`src/rtl/saa_envelope_gen.sv`:
```
// saa_envelope_gen
// Envelope generator for the SAA sound path, with a parametrised level width.
// A level counter steps on a selected tick and walks through one or two
// shape phases (attack/decay). Single shapes park in DONE at the end of a
// cycle. Repeat shapes restart. A config written while the envelope runs is
// held in a shadow register and loaded at the next end of cycle.
//
// Ports:
//   clk_sys     system clock
//   rst_n       asynchronous active-low reset
//   ce          clock enable for int_tick
//   cfg_wr      control register write strobe
//   cfg_data    [7]=enable [5]=clk_src(1=ext) [4]=res(coarse) [3:1]=shape [0]=invert right
//   int_tick    internal step strobe, qualified by ce
//   ext_tick    external step strobe, not qualified by ce
//   env_l       left envelope level (registered)
//   env_r       right envelope level (registered, optionally inverted)
//   pending     shadow config waiting for the end of the current cycle
//   cycle_done  one-cycle pulse after each completed envelope cycle
//   active      enabled and not parked in DONE (registered)
module saa_envelope_gen #(
  parameter int LEVEL_W = 4
) (
  input  logic               clk_sys,
  input  logic               rst_n,
  input  logic               ce,
  input  logic               cfg_wr,
  input  logic [7:0]         cfg_data,
  input  logic               int_tick,
  input  logic               ext_tick,
  output logic [LEVEL_W-1:0] env_l,
  output logic [LEVEL_W-1:0] env_r,
  output logic               pending,
  output logic               cycle_done,
  output logic               active
);

  localparam logic [LEVEL_W-1:0] MAX = '1;

  logic [7:0]         cfg_q, cfg_d;
  logic [7:0]         shadow_q, shadow_d;
  logic [LEVEL_W-1:0] cnt_q, cnt_d;
  logic               phase_q, phase_d;
  logic               done_q, done_d;
  logic               pend_d;

  logic               en, src, res, inv;
  logic [2:0]         shape;
  logic [LEVEL_W-1:0] mask, step, m_lvl, lvl, lvl_r;
  logic               tick, eop, last_phase, eoc, wr_now;
  logic               unused_bits;

  assign en    = cfg_q[7];
  assign src   = cfg_q[5];
  assign res   = cfg_q[4];
  assign shape = cfg_q[3:1];
  assign inv   = cfg_q[0];
  assign unused_bits = cfg_q[6];

  // Coarse resolution masks the counter LSB and steps by two.
  assign mask  = {{(LEVEL_W-1){1'b0}}, res};
  assign step  = res ? LEVEL_W'(2) : LEVEL_W'(1);
  assign m_lvl = MAX & ~mask;

  function automatic logic [LEVEL_W-1:0] shape_level(
    input logic [2:0]         shp,
    input logic               ph,
    input logic [LEVEL_W-1:0] cnt,
    input logic [LEVEL_W-1:0] msk
  );
    logic [LEVEL_W-1:0] a_lvl, d_lvl;
    a_lvl = cnt & ~msk;
    d_lvl = (MAX - cnt) & ~msk;
    case (shp)
      3'd0:       shape_level = '0;
      3'd1:       shape_level = MAX & ~msk;
      3'd2, 3'd3: shape_level = d_lvl;
      3'd4, 3'd5: shape_level = ph ? d_lvl : a_lvl;
      default:    shape_level = a_lvl;
    endcase
  endfunction

  assign tick       = (src ? ext_tick : (int_tick & ce)) & en & ~done_q;
  assign eop        = ((cnt_q | mask) == MAX);
  // Only shapes 4/5 have a second (decay) phase.
  assign last_phase = (shape[2:1] != 2'b10) | phase_q;
  assign eoc        = tick & eop & last_phase;
  // Writes that cannot disturb a running envelope take effect at once.
  assign wr_now     = cfg_wr & (~en | ~cfg_data[7] | done_q);

  always_comb begin
    cfg_d    = cfg_q;
    shadow_d = shadow_q;
    cnt_d    = cnt_q;
    phase_d  = phase_q;
    done_d   = done_q;
    pend_d   = pending;
    if (tick) begin
      cnt_d = cnt_q + step;
      if (eop && !last_phase) begin
        phase_d = 1'b1;
        cnt_d   = '0;
      end else if (eoc) begin
        if (pending) begin
          cfg_d   = shadow_q;
          cnt_d   = '0;
          phase_d = 1'b0;
          done_d  = 1'b0;
          pend_d  = 1'b0;
        end else if (shape[0]) begin
          cnt_d   = '0;
          phase_d = 1'b0;
        end else begin
          done_d  = 1'b1;
          cnt_d   = MAX;
        end
      end
    end
    // A write landing on the end-of-cycle tick bypasses the shadow.
    if (cfg_wr) begin
      if (wr_now || eoc) begin
        cfg_d   = cfg_data;
        cnt_d   = '0;
        phase_d = 1'b0;
        done_d  = 1'b0;
        pend_d  = 1'b0;
      end else begin
        shadow_d = cfg_data;
        pend_d   = 1'b1;
      end
    end
  end

  assign lvl   = (en && !done_q) ? shape_level(shape, phase_q, cnt_q, mask) : '0;
  assign lvl_r = !en ? '0 : (inv ? (m_lvl - lvl) : lvl);

  always_ff @(posedge clk_sys or negedge rst_n) begin
    if (!rst_n) begin
      cfg_q      <= '0;
      shadow_q   <= '0;
      cnt_q      <= '0;
      phase_q    <= 1'b0;
      done_q     <= 1'b0;
      pending    <= 1'b0;
      cycle_done <= 1'b0;
      env_l      <= '0;
      env_r      <= '0;
      active     <= 1'b0;
    end else begin
      cfg_q      <= cfg_d;
      shadow_q   <= shadow_d;
      cnt_q      <= cnt_d;
      phase_q    <= phase_d;
      done_q     <= done_d;
      pending    <= pend_d;
      // Output stage: levels and active lag the envelope state by one cycle.
      cycle_done <= eoc;
      env_l      <= lvl;
      env_r      <= lvl_r;
      active     <= en & ~done_q;
    end
  end

endmodule

```
`config.mk`:
```
export PLATFORM = ihp-sg13g2
export DESIGN_NAME = saa_envelope_gen
export DESIGN_NICKNAME = d
export VERILOG_FILES = /design/src/rtl/saa_envelope_gen.sv
export SDC_FILE = /design/constraint.sdc
export NUM_CORES = 1
export LEC_CHECK = 0
export BUFFER_PORTS_ARGS = -buffer_cell sg13g2_buf_2
export CORE_UTILIZATION = 62
export CTS_BUF_LIST = sg13g2_buf_4
export DETAILED_ROUTE_END_ITERATION = 10
export PLACE_DENSITY = 0.87
export SLEW_MARGIN = 25
export SYNTH_ARGS = -nofsm -noshare
export SYNTH_HDL_FRONTEND = slang
export SYNTH_SLANG_ARGS = --single-unit
```
`constraint.sdc`:
```
create_clock -name clk_sys -period 2.91 [get_ports clk_sys]
set_input_delay 0.582 -clock clk_sys [delete_from_list [all_inputs] [get_ports clk_sys]]
set_output_delay 0.582 -clock clk_sys [all_outputs]
set_load 0.03 [all_outputs]
```
==> results.ini, run 1 <==
[pwr]
powerDensity_nw_per_um2=353
p_leak_nw=93.7
irDropWorstVdd_uv=3110

[place]
dpl-instance-area_um2=2960
dp_hpwl_um=3500
gp_congestion=0.480
portBuffers=23

[clocking]
h-tree-depth=3
cts_buffers=9
insertion_delay_ns=0.21
clk_path_buf_depth=2
holdBufCountCts=0
path_clk_slew_ns=0.04
clkSinkCount=31
cts_setup_buffers=0
tritoncts=built
cts_resized=0
cts-root-buf=buf_4

[grt]
grt_max_degree=9
antenna_found_initial=0
grt-ovfl-total=0
grt_usage_pct=6.44
grt_pass1_vias=1111
grt_first_pass_wirelength_um=7250

[sta]
fin_crit_ns=1.72
tightest_slew_ns=0.557
period_share_pct=59.0
fanout_violations=0
fin_setup_tns_ns=0
slew_headroom_pct=77.8
report.final.slew_viol_count=0
hold_violations=0
clock_skew_ns=0.00293
max_freq_mhz=583
finalSetupViolCount=0
rsz0062_at_grt=false

[routing]
drt_iter0_markers=82
wl_per_cell_um=26.2
num_vias=1102
wl_metal2_um=2560
firstDrtPassIters=4
wl_metal3_um=1860
drc=0
wl_metal4_um=84
drt-total-wl_um=4500
antenna_left=0
drt-vias-per-instance=6.41

[critical_path]
cpMaxStageDelayCell=nand4_1
crit_type=input pin to register
cp_data_required_time_ns=3.00
worstSetupStartpoint=int_tick
cp_max_fo=7
path_cells=buf_2 > nand3b_1 > a21oi_2 > nand4_1 > mux2_1 > mux2_1
reg2reg_from=phase_q
end_kind=register
cp.arrival_ns=1.81
timing.rr.end=cfg_q[0]
rrSetupSlack_ns=1.21
slowest_delay_ns=0.52
cp_num_buf_inv=1
cp-start-kind=input pin
cp_common_cell=mux2_1
reg2reg_depth=5
path_delay_family=simple AND/OR/NAND/NOR gates

[synthesis]
synthTopCellsByCount=dfrbpq_1, mux2_1, a21oi_1, xnor2_1, inv_1
yosysWarnings=1
netlist_area_um2=2770
synth-seq-cells=31
yosysSeqAreaShare_pct=54.8
synthMostInstantiatedCell=dfrbpq_1
synth.net_count=152
synth-main-ff-cell=dfrbpq_1
synth_area_per_cell_um2=20.1
synth_top_area_cell=dfrbpq_1
postSynthCellCount=138
synth_top_area_share_pct=54.8
synth_cell_types=27
synth_area_leaders=dfrbpq_1, mux2_1, xnor2_1

[floorplan]
coreArea_um2=4260
die_w_um=102
die_area_um2=10400
start_util_pct=65.1
pin_count=25
tap_cells=0
rows=17
die_h_um=102

[final_layout]
regArea_um2=1520
fin_nets=187
fin_area_um2=3100
antenna_cells=0
fillers=181
syn_to_final_growth_pct=11.7
multi_input_area_um2=1130
drive_above_1_share_pct=20.3

[min_path]
min_from=shadow_q[7]
whs_path_depth=1
hold_path.class=register to register
hold_end=shadow_q[7]

[flow_run]
maxCapViolations=0

[outcome]
status=complete, no violations

## routing by layer
metal   vias to the layer above  track usage [%]  part of all wire, %
Metal1                      575                -                    -
Metal2                      503             18.1                   57
Metal3                       24             8.98                   41
Metal4                        0                0                  1.9
Metal5                        -                0                    0
## power by group
group / total (W) / internal, W / switching [W]
combinational: 0.000187 / 0.0000871 / 0.0000995
clock: 0.000208 / 0.000114 / 0.0000940
sequential: 0.000699 / 0.000668 / 0.0000307
total: 0.00109 / 0.000869 / 0.000224
## state kept, by name, summed over array words and instances, names as in the netlist
name,cells
cfg_q,7
done_q,1
phase_q,1
env_l,4
pending,1
env_r,4
cycle_done,1
shadow_q,7
active,1
cnt_q,4
## cell usage in the layout (no fill, tap or decap), types with 5 or more instances in the layout
cell,n
nand3b_1,5
mux2_1,20
buf_1,7
nor2_1,5
nand3_1,6
inv_1,9
a21oi_1,11
a21o_1,7
and2_1,5
a22oi_1,5
buf_2,23
xnor2_1,9
buf_4,9
dfrbpq_1,31
## worst reg2reg max path: stages, from the launching register on
cell and delay (ns):
dfrbpq_1 0.26, nor2b_2 0.10, a221oi_1 0.29, nand4_1 0.56, mux2_1 0.25, mux2_1 0.13
## stage by stage
| stage | worst slack (ns) | util, % | total power [W] | std cells | hold WS (ns) |
|---|---|---|---|---|---|
| after global placement | 0.993 | 69.6 | 0.000878 | 162 | 0.273 |
| final | 1.19 | 72.8 | 0.00109 | 172 | 0.298 |
| after CTS | 1.18 | 72.8 | 0.00110 | 172 | 0.295 |
| after floorplan | 1.48 | - | 0.000833 | 138 | 0.258 |
| after global routing | 1.06 | 72.8 | 0.00114 | 172 | 0.318 |
| after detailed placement | 0.978 | 69.6 | 0.000891 | 162 | 0.283 |
## final cells by class
class	count	share of cell area [%]
sequential	31	49.0
timing repair buffer	30	8.38
multi-input combinational	92	36.4
inverter	9	1.76
clock inverter	1	0.176
clock buffer	9	4.22
## how the worst max path moves through the flow
| stage | endpoint | slack [ns] | cells after the start |
|---|---|---|---|
| CTS | cfg_q[0] | 1.18 | 5 |
| floorplan | cfg_q[3] | 1.48 | 6 |
| global route | cfg_q[0] | 1.06 | 5 |
| global placement | cfg_q[1] | 0.99 | 6 |
| finish | cfg_q[0] | 1.19 | 6 |
| detailed placement | cfg_q[0] | 0.98 | 6 |
## cell families after synthesis
family	Yosys count	synth area share, %
simple gates	34	11.4
mux	20	13.1
xor+xnor	10	5.24
flops	31	54.8
buf+inv	15	4.52
compound gates	28	11.0
(Power assumes the default switching activity.)
==> run 2: changes to the inputs <==
--- a/config.mk
+++ b/config.mk
@@ -5,11 +5,12 @@
 export SDC_FILE = /design/constraint.sdc
 export NUM_CORES = 1
 export LEC_CHECK = 0
+export ABC_AREA = 1
 export BUFFER_PORTS_ARGS = -buffer_cell sg13g2_buf_2
-export CORE_UTILIZATION = 62
+export CORE_UTILIZATION = 52
 export CTS_BUF_LIST = sg13g2_buf_4
 export DETAILED_ROUTE_END_ITERATION = 10
-export PLACE_DENSITY = 0.87
+export PLACE_DENSITY = 0.78
 export SLEW_MARGIN = 25
 export SYNTH_ARGS = -nofsm -noshare
 export SYNTH_HDL_FRONTEND = slang
==> constraint.sdc (replaced) <==
create_clock -name clk_sys -period 1.5 [get_ports clk_sys]
set_input_delay 0.3 -clock clk_sys [delete_from_list [all_inputs] [get_ports clk_sys]]
set_output_delay 0.3 -clock clk_sys [all_outputs]
set_load 0.03 [all_outputs]
==> results.ini, run 2 <==
[floorplan]
tap_cells=0  ; unchanged
die_w_um=108  ; +6.4%
start_util_pct=53.5  ; -12 points
coreArea_um2=5240  ; +23%
pin_count=25  ; unchanged
die_h_um=108  ; +6.4%
die_area_um2=11800  ; +13%
rows=19  ; +2

[critical_path]
cp_data_required_time_ns=1.60  ; -1.40 ns
cp.arrival_ns=1.45  ; -0.36 ns
cp-start-kind=register
end_kind=register
timing.rr.end=cfg_q[3]
cp_max_fo=7  ; unchanged
reg2reg_from=done_q
crit_type=register to register
rrSetupSlack_ns=0.15  ; -1.06 ns
reg2reg_depth=12  ; +7

[routing]
drc=0  ; unchanged
drt-total-wl_um=4540  ; +0.87%
antenna_left=0  ; unchanged
wl_per_cell_um=19.4  ; -26%
drt_iter0_markers=69  ; -16%
drt-vias-per-instance=5.57  ; -13%
num_vias=1303  ; +18%
firstDrtPassIters=4  ; unchanged

[synthesis]
synth_top_area_share_pct=54.2  ; -0.61 points
synth_area_per_cell_um2=15.1  ; -25%
synth_top_area_cell=dfrbpq_1
synthMostInstantiatedCell=nand2_1
netlist_area_um2=2800  ; +1.1%
yosysSeqAreaShare_pct=54.2  ; -0.61 points
synth_area_leaders=dfrbpq_1, nand2_1, nand3_1
synth_cell_types=21  ; -22%
synth-main-ff-cell=dfrbpq_1
synth-seq-cells=31  ; unchanged
synthTopCellsByCount=nand2_1, dfrbpq_1, inv_1, nand3_1, a21oi_1
yosysWarnings=1  ; unchanged
postSynthCellCount=186  ; +35%
synth.net_count=200  ; +32%

[final_layout]
syn_to_final_growth_pct=16.2
largest_registers=cfg_q (7), shadow_q (7)
drive_above_1_share_pct=19.7  ; -0.69 points
final_cell_mix=nand2_1, dfrbpq_1, inv_1, buf_2, nand3_1
fin_nets=249  ; +33%
antenna_cells=0  ; unchanged
multi_input_area_um2=1090  ; -3.7%
final_common_cell=nand2_1
regArea_um2=1520  ; unchanged
fillers=285  ; +57%
stdcell_count=234  ; +36%

[pwr]
swShare_pct=22.1  ; +1.6 points
clkPwrFrac_pct=19.0  ; about the same
powerDensity_nw_per_um2=653  ; +85%
p_switching_w=0.000470  ; +110%
pwr-share-comb_pct=17.7  ; +0.6 points
total_power_w=0.00213  ; +95%
p_leak_nw=139  ; +48%
power_frac_seq_pct=63.3  ; -0.6 points
internal-power_w=0.00166  ; +91%
irDropWorstVdd_uv=4510  ; +45%

[flow_run]
maxCapViolations=0  ; unchanged

[sta]
finalSetupViolCount=0  ; unchanged
layout_setup_ws_ns=0.148  ; -1.05 ns
max_freq_mhz=740
period_share_pct=90.1
report.final.slew_viol_count=0  ; unchanged
fin_crit_ns=1.35
tightest_slew_ns=0.258  ; -0.299 ns
clock_skew_ns=0.00603  ; +0.00310 ns
hold_violations=0  ; unchanged
slew_headroom_pct=89.7  ; +12 points
fanout_violations=0  ; unchanged

[grt]
antenna_found_initial=0  ; unchanged
grt_first_pass_wirelength_um=7570  ; +4.4%
grt_usage_pct=5.78  ; -0.66 points
grt_pass1_vias=1300  ; +17%
grt-ovfl-total=0  ; unchanged
grt_max_degree=9  ; unchanged

[clocking]
insertion_delay_ns=0.22  ; about the same
h-tree-depth=3  ; unchanged
clk_path_buf_depth=2  ; unchanged
path_clk_slew_ns=0.04  ; about the same
cts_setup_buffers=0  ; unchanged
clkSinkCount=31  ; unchanged
tritoncts=built
cts_buffers=9  ; unchanged
cts-root-buf=buf_4
holdBufCountCts=0  ; unchanged
cts_resized=0  ; unchanged

[min_path]
hold_path.class=input pin to register
whs_path_depth=2  ; +1
min_from=cfg_wr
hold_end=done_q

[place]
dp.cells=223  ; +38%
pre_cts_slack_ns=0.0524  ; -0.926 ns
dp_hpwl_um=3580  ; +2.4%
portBuffers=23  ; unchanged
gp_congestion=0.479  ; -0.15%

[outcome]
status=complete, no violations

run 2: cell type report:
type	count	share of cell area, %
Clock buffer	9	4.01
Multi-Input combinational cell	124	33.4
Clock inverter	1	0.167
Inverter	26	4.46
Sequential cell	31	46.6
Timing Repair Buffer	43	11.4
run 2: kinds of logic after synthesis:
family | count (synthesis) | share of synthesized area [%]
buffers and inverters | 31 | 7.06
AND/OR/NAND/NOR | 100 | 30.4
flip-flops | 31 | 54.2
XOR/XNOR | 3 | 1.55
AO/OA/AOI/OAI | 21 | 6.80
run 2: critical path, stage by stage (launching register included):
cell	delay, ns
dfrbpq_1	0.18
inv_2	0.03
nand2_2	0.08
nor2_2	0.08
nand3_1	0.12
nor3_2	0.13
nand3_1	0.17
nand2_2	0.08
nand2_2	0.10
buf_4	0.12
nand2_1	0.05
nand2_1	0.06
nand2_1	0.03
run 2: power groups by stage:
stage / Sequential (W) / Clock, W / Combinational, W
final: 0.00135 / 0.000405 / 0.000377
after global routing: 0.00136 / 0.000455 / 0.000424
after CTS: 0.00135 / 0.000418 / 0.000380
after detailed placement: 0.00136 / 0 / 0.000378
after global placement: 0.00135 / 0 / 0.000368
after floorplan: 0.00140 / 0 / 0.000205
run 2: how the worst max path moves through the flow:
stage	depth (start not counted)	from	endpoint	slack, ns
2_1_floorplan	11	ce	cfg_q[5]	0.24
3_3_place_gp	12	ce	cfg_q[0]	0.05
3_5_place_dp	12	ce	cfg_q[3]	0.05
4_1_cts	12	done_q	cfg_q[3]	0.13
5_1_grt	12	done_q	cfg_q[3]	-0.008
6_report	12	done_q	cfg_q[3]	0.15
run 2: per-layer routing:
| metal | routed length (µm) | vias up | GRT usage (%) |
|---|---|---|---|
| Metal5 | 0 | - | 0 |
| Metal2 | 2510 | 562 | 15.8 |
| Metal1 | - | 719 | - |
| Metal4 | 141 | 0 | 0 |
| Metal3 | 1890 | 22 | 8.33 |
run 2: stage by stage:
| step | hold slack [ns] | utilization [%] | cell area [µm²] | TNS [ns] |
|---|---|---|---|---|
| after detailed placement | 0.276 | 59.4 | 3110 | 0 |
| after global routing | 0.237 | 62.2 | 3260 | -0.00821 |
| after global placement | 0.279 | 59.4 | 3110 | 0 |
| after CTS | 0.238 | 62.0 | 3250 | 0 |
| after floorplan | 0.263 | - | 2800 | 0 |
| final | 0.243 | 62.2 | 3260 | 0 |
==> run 3: changes to the inputs <==
--- a/config.mk
+++ b/config.mk
@@ -11,6 +11,7 @@
 export CTS_BUF_LIST = sg13g2_buf_4
 export DETAILED_ROUTE_END_ITERATION = 10
 export PLACE_DENSITY = 0.78
+export REMOVE_ABC_BUFFERS = 1
 export SLEW_MARGIN = 25
 export SYNTH_ARGS = -nofsm -noshare
 export SYNTH_HDL_FRONTEND = slang
==> results.ini, run 3 (same netlist as run 2, synthesis figures left out) <==
[final_layout]
final_cell_mix=nand2_1, dfrbpq_1, buf_2, inv_1, nand3_1
syn_to_final_growth_pct=16.4
antenna_cells=0  ; unchanged
fin_area_um2=3260  ; +0.17%
fillers=283  ; -0.70%
fin_util_pct=62.3  ; +0.10 points
fin_nets=251  ; +0.80%
final_common_cell=nand2_1
largest_registers=cfg_q (7), shadow_q (7)
drive_above_1_share_pct=19.9  ; +0.26 points

[routing]
firstDrtPassIters=4  ; unchanged
drt_iter0_markers=50  ; -28%
num_vias=1302  ; -0.077%
drt-vias-per-instance=5.52  ; -0.92%
drc=0  ; unchanged
antenna_left=0  ; unchanged
drt-total-wl_um=4410  ; -2.9%
wl_per_cell_um=18.7  ; -3.8%

[clocking]
cts_resized=0  ; unchanged
insertion_delay_ns=0.22  ; about the same
cts_buffers=9  ; unchanged
tritoncts=built
h-tree-depth=3  ; unchanged
holdBufCountCts=0  ; unchanged
cts_setup_buffers=0  ; unchanged
clkSinkCount=31  ; unchanged
path_clk_slew_ns=0.04  ; about the same
clk_path_buf_depth=2  ; unchanged
cts-root-buf=buf_4

[grt]
grt_usage_pct=5.70  ; -0.078 points
grt-ovfl-total=0  ; unchanged
grt_first_pass_wirelength_um=7240  ; -4.3%
grt_max_degree=9  ; unchanged
antenna_found_initial=0  ; unchanged
grt_pass1_vias=1260  ; -3.1%

[place]
dpl-instance-area_um2=3130  ; +0.41%
portBuffers=23  ; unchanged
pre_cts_slack_ns=0.0721  ; +0.0197 ns
gp_congestion=0.478  ; -0.31%
dp_hpwl_um=3510  ; -2.1%

[sta]
finalSetupViolCount=0  ; unchanged
hold_violations=0  ; unchanged
rsz0062_at_grt=false
fanout_violations=0  ; unchanged
fin_setup_tns_ns=0  ; unchanged
holdWs_ns=0.235  ; -0.00825 ns
clock_skew_ns=0.00713  ; +0.00110 ns
max_freq_mhz=748  ; +1.1%
fin_crit_ns=1.34  ; -0.0143 ns
period_share_pct=89.2  ; -0.95 points
slew_headroom_pct=90.5  ; +0.77 points
report.final.slew_viol_count=0  ; unchanged
tightest_slew_ns=0.239  ; -0.0194 ns
layout_setup_ws_ns=0.162  ; +0.0143 ns

[floorplan]
rows=19  ; unchanged
coreArea_um2=5240  ; unchanged
tap_cells=0  ; unchanged
die_h_um=108  ; unchanged
die_w_um=108  ; unchanged
pin_count=25  ; unchanged
start_util_pct=53.5  ; unchanged
die_area_um2=11800  ; unchanged

[pwr]
internal-power_w=0.00166  ; about the same
irDropWorstVdd_uv=10000  ; +120%
swShare_pct=22.2  ; +0.13 points
power_frac_seq_pct=63.0  ; -0.3 points
p_switching_w=0.000474  ; +0.78%
clkPwrFrac_pct=19.2  ; +0.2 points
pwr-share-comb_pct=17.9  ; +0.2 points
powerDensity_nw_per_um2=653  ; about the same
p_leak_nw=139  ; about the same

[critical_path]
cp-start-kind=register
cp.arrival_ns=1.44  ; about the same
cp_data_required_time_ns=1.60  ; about the same
cp_max_fo=6  ; -1
rrSetupSlack_ns=0.16  ; about the same
crit_type=register to register
end_kind=register

[min_path]
hold_path.class=input pin to register

[flow_run]
maxCapViolations=0  ; unchanged

[outcome]
status=complete, no violations

## run 3: power groups by stage
stage	sequential [W]	clock, W	combinational [W]
4_1_cts	0.00134	0.000419	0.000383
3_3_place_gp	0.00135	0	0.000372
6_report	0.00134	0.000408	0.000380
5_1_grt	0.00135	0.000458	0.000427
2_1_floorplan	0.00140	0	0.000192
3_5_place_dp	0.00135	0	0.000382
## run 3: worst paths after layout
| kind | end | cells past startpoint | startpoint |
|---|---|---|---|
| setup / recovery | cfg_q[0] | 10 | cnt_q[0] |
| hold / removal | done_q | 2 | cfg_wr |
| setup reg to reg | cfg_q[0] | 10 | cnt_q[0] |
| hold reg to reg | shadow_q[7] | 1 | shadow_q[7] |
| max in group asynchronous | cfg_q[5] | 2 | rst_n |
| min in group asynchronous | shadow_q[0] | 1 | rst_n |
## run 3: critical path, cell delays in order, from the launching register on
cell and delay [ns]:
dfrbpq_1 0.20, inv_1 0.07, nand2b_1 0.08, nand3_1 0.13, nor3_2 0.12, nand3_1 0.19
nand2_2 0.08, buf_1 0.13, nand3_1 0.10, nand2_1 0.07, nand2_1 0.05
## run 3: final cells by class
cell class                      count  area, µm²  area share, %
Timing Repair Buffer               45        376           11.5
Sequential cell                    31       1520           46.6
Clock inverter                      1       5.44          0.167
Clock buffer                        9        131           4.00
Multi-Input combinational cell    124       1090           33.3
Inverter                           26        145           4.45
## run 3: metal layers
layer   global-route usage (%)  up-vias  wire length, µm
Metal1                       -      727                -
Metal5                       0        -                0
Metal3                    8.66       28             1900
Metal2                    15.0      547             2360
Metal4                       0        0              154
## run 3: stage by stage
stage | power (W) | cells
2_1_floorplan | 0.00160 | 181
3_3_place_gp | 0.00172 | 226
3_5_place_dp | 0.00174 | 226
4_1_cts | 0.00215 | 236
5_1_grt | 0.00224 | 236
6_report | 0.00213 | 236
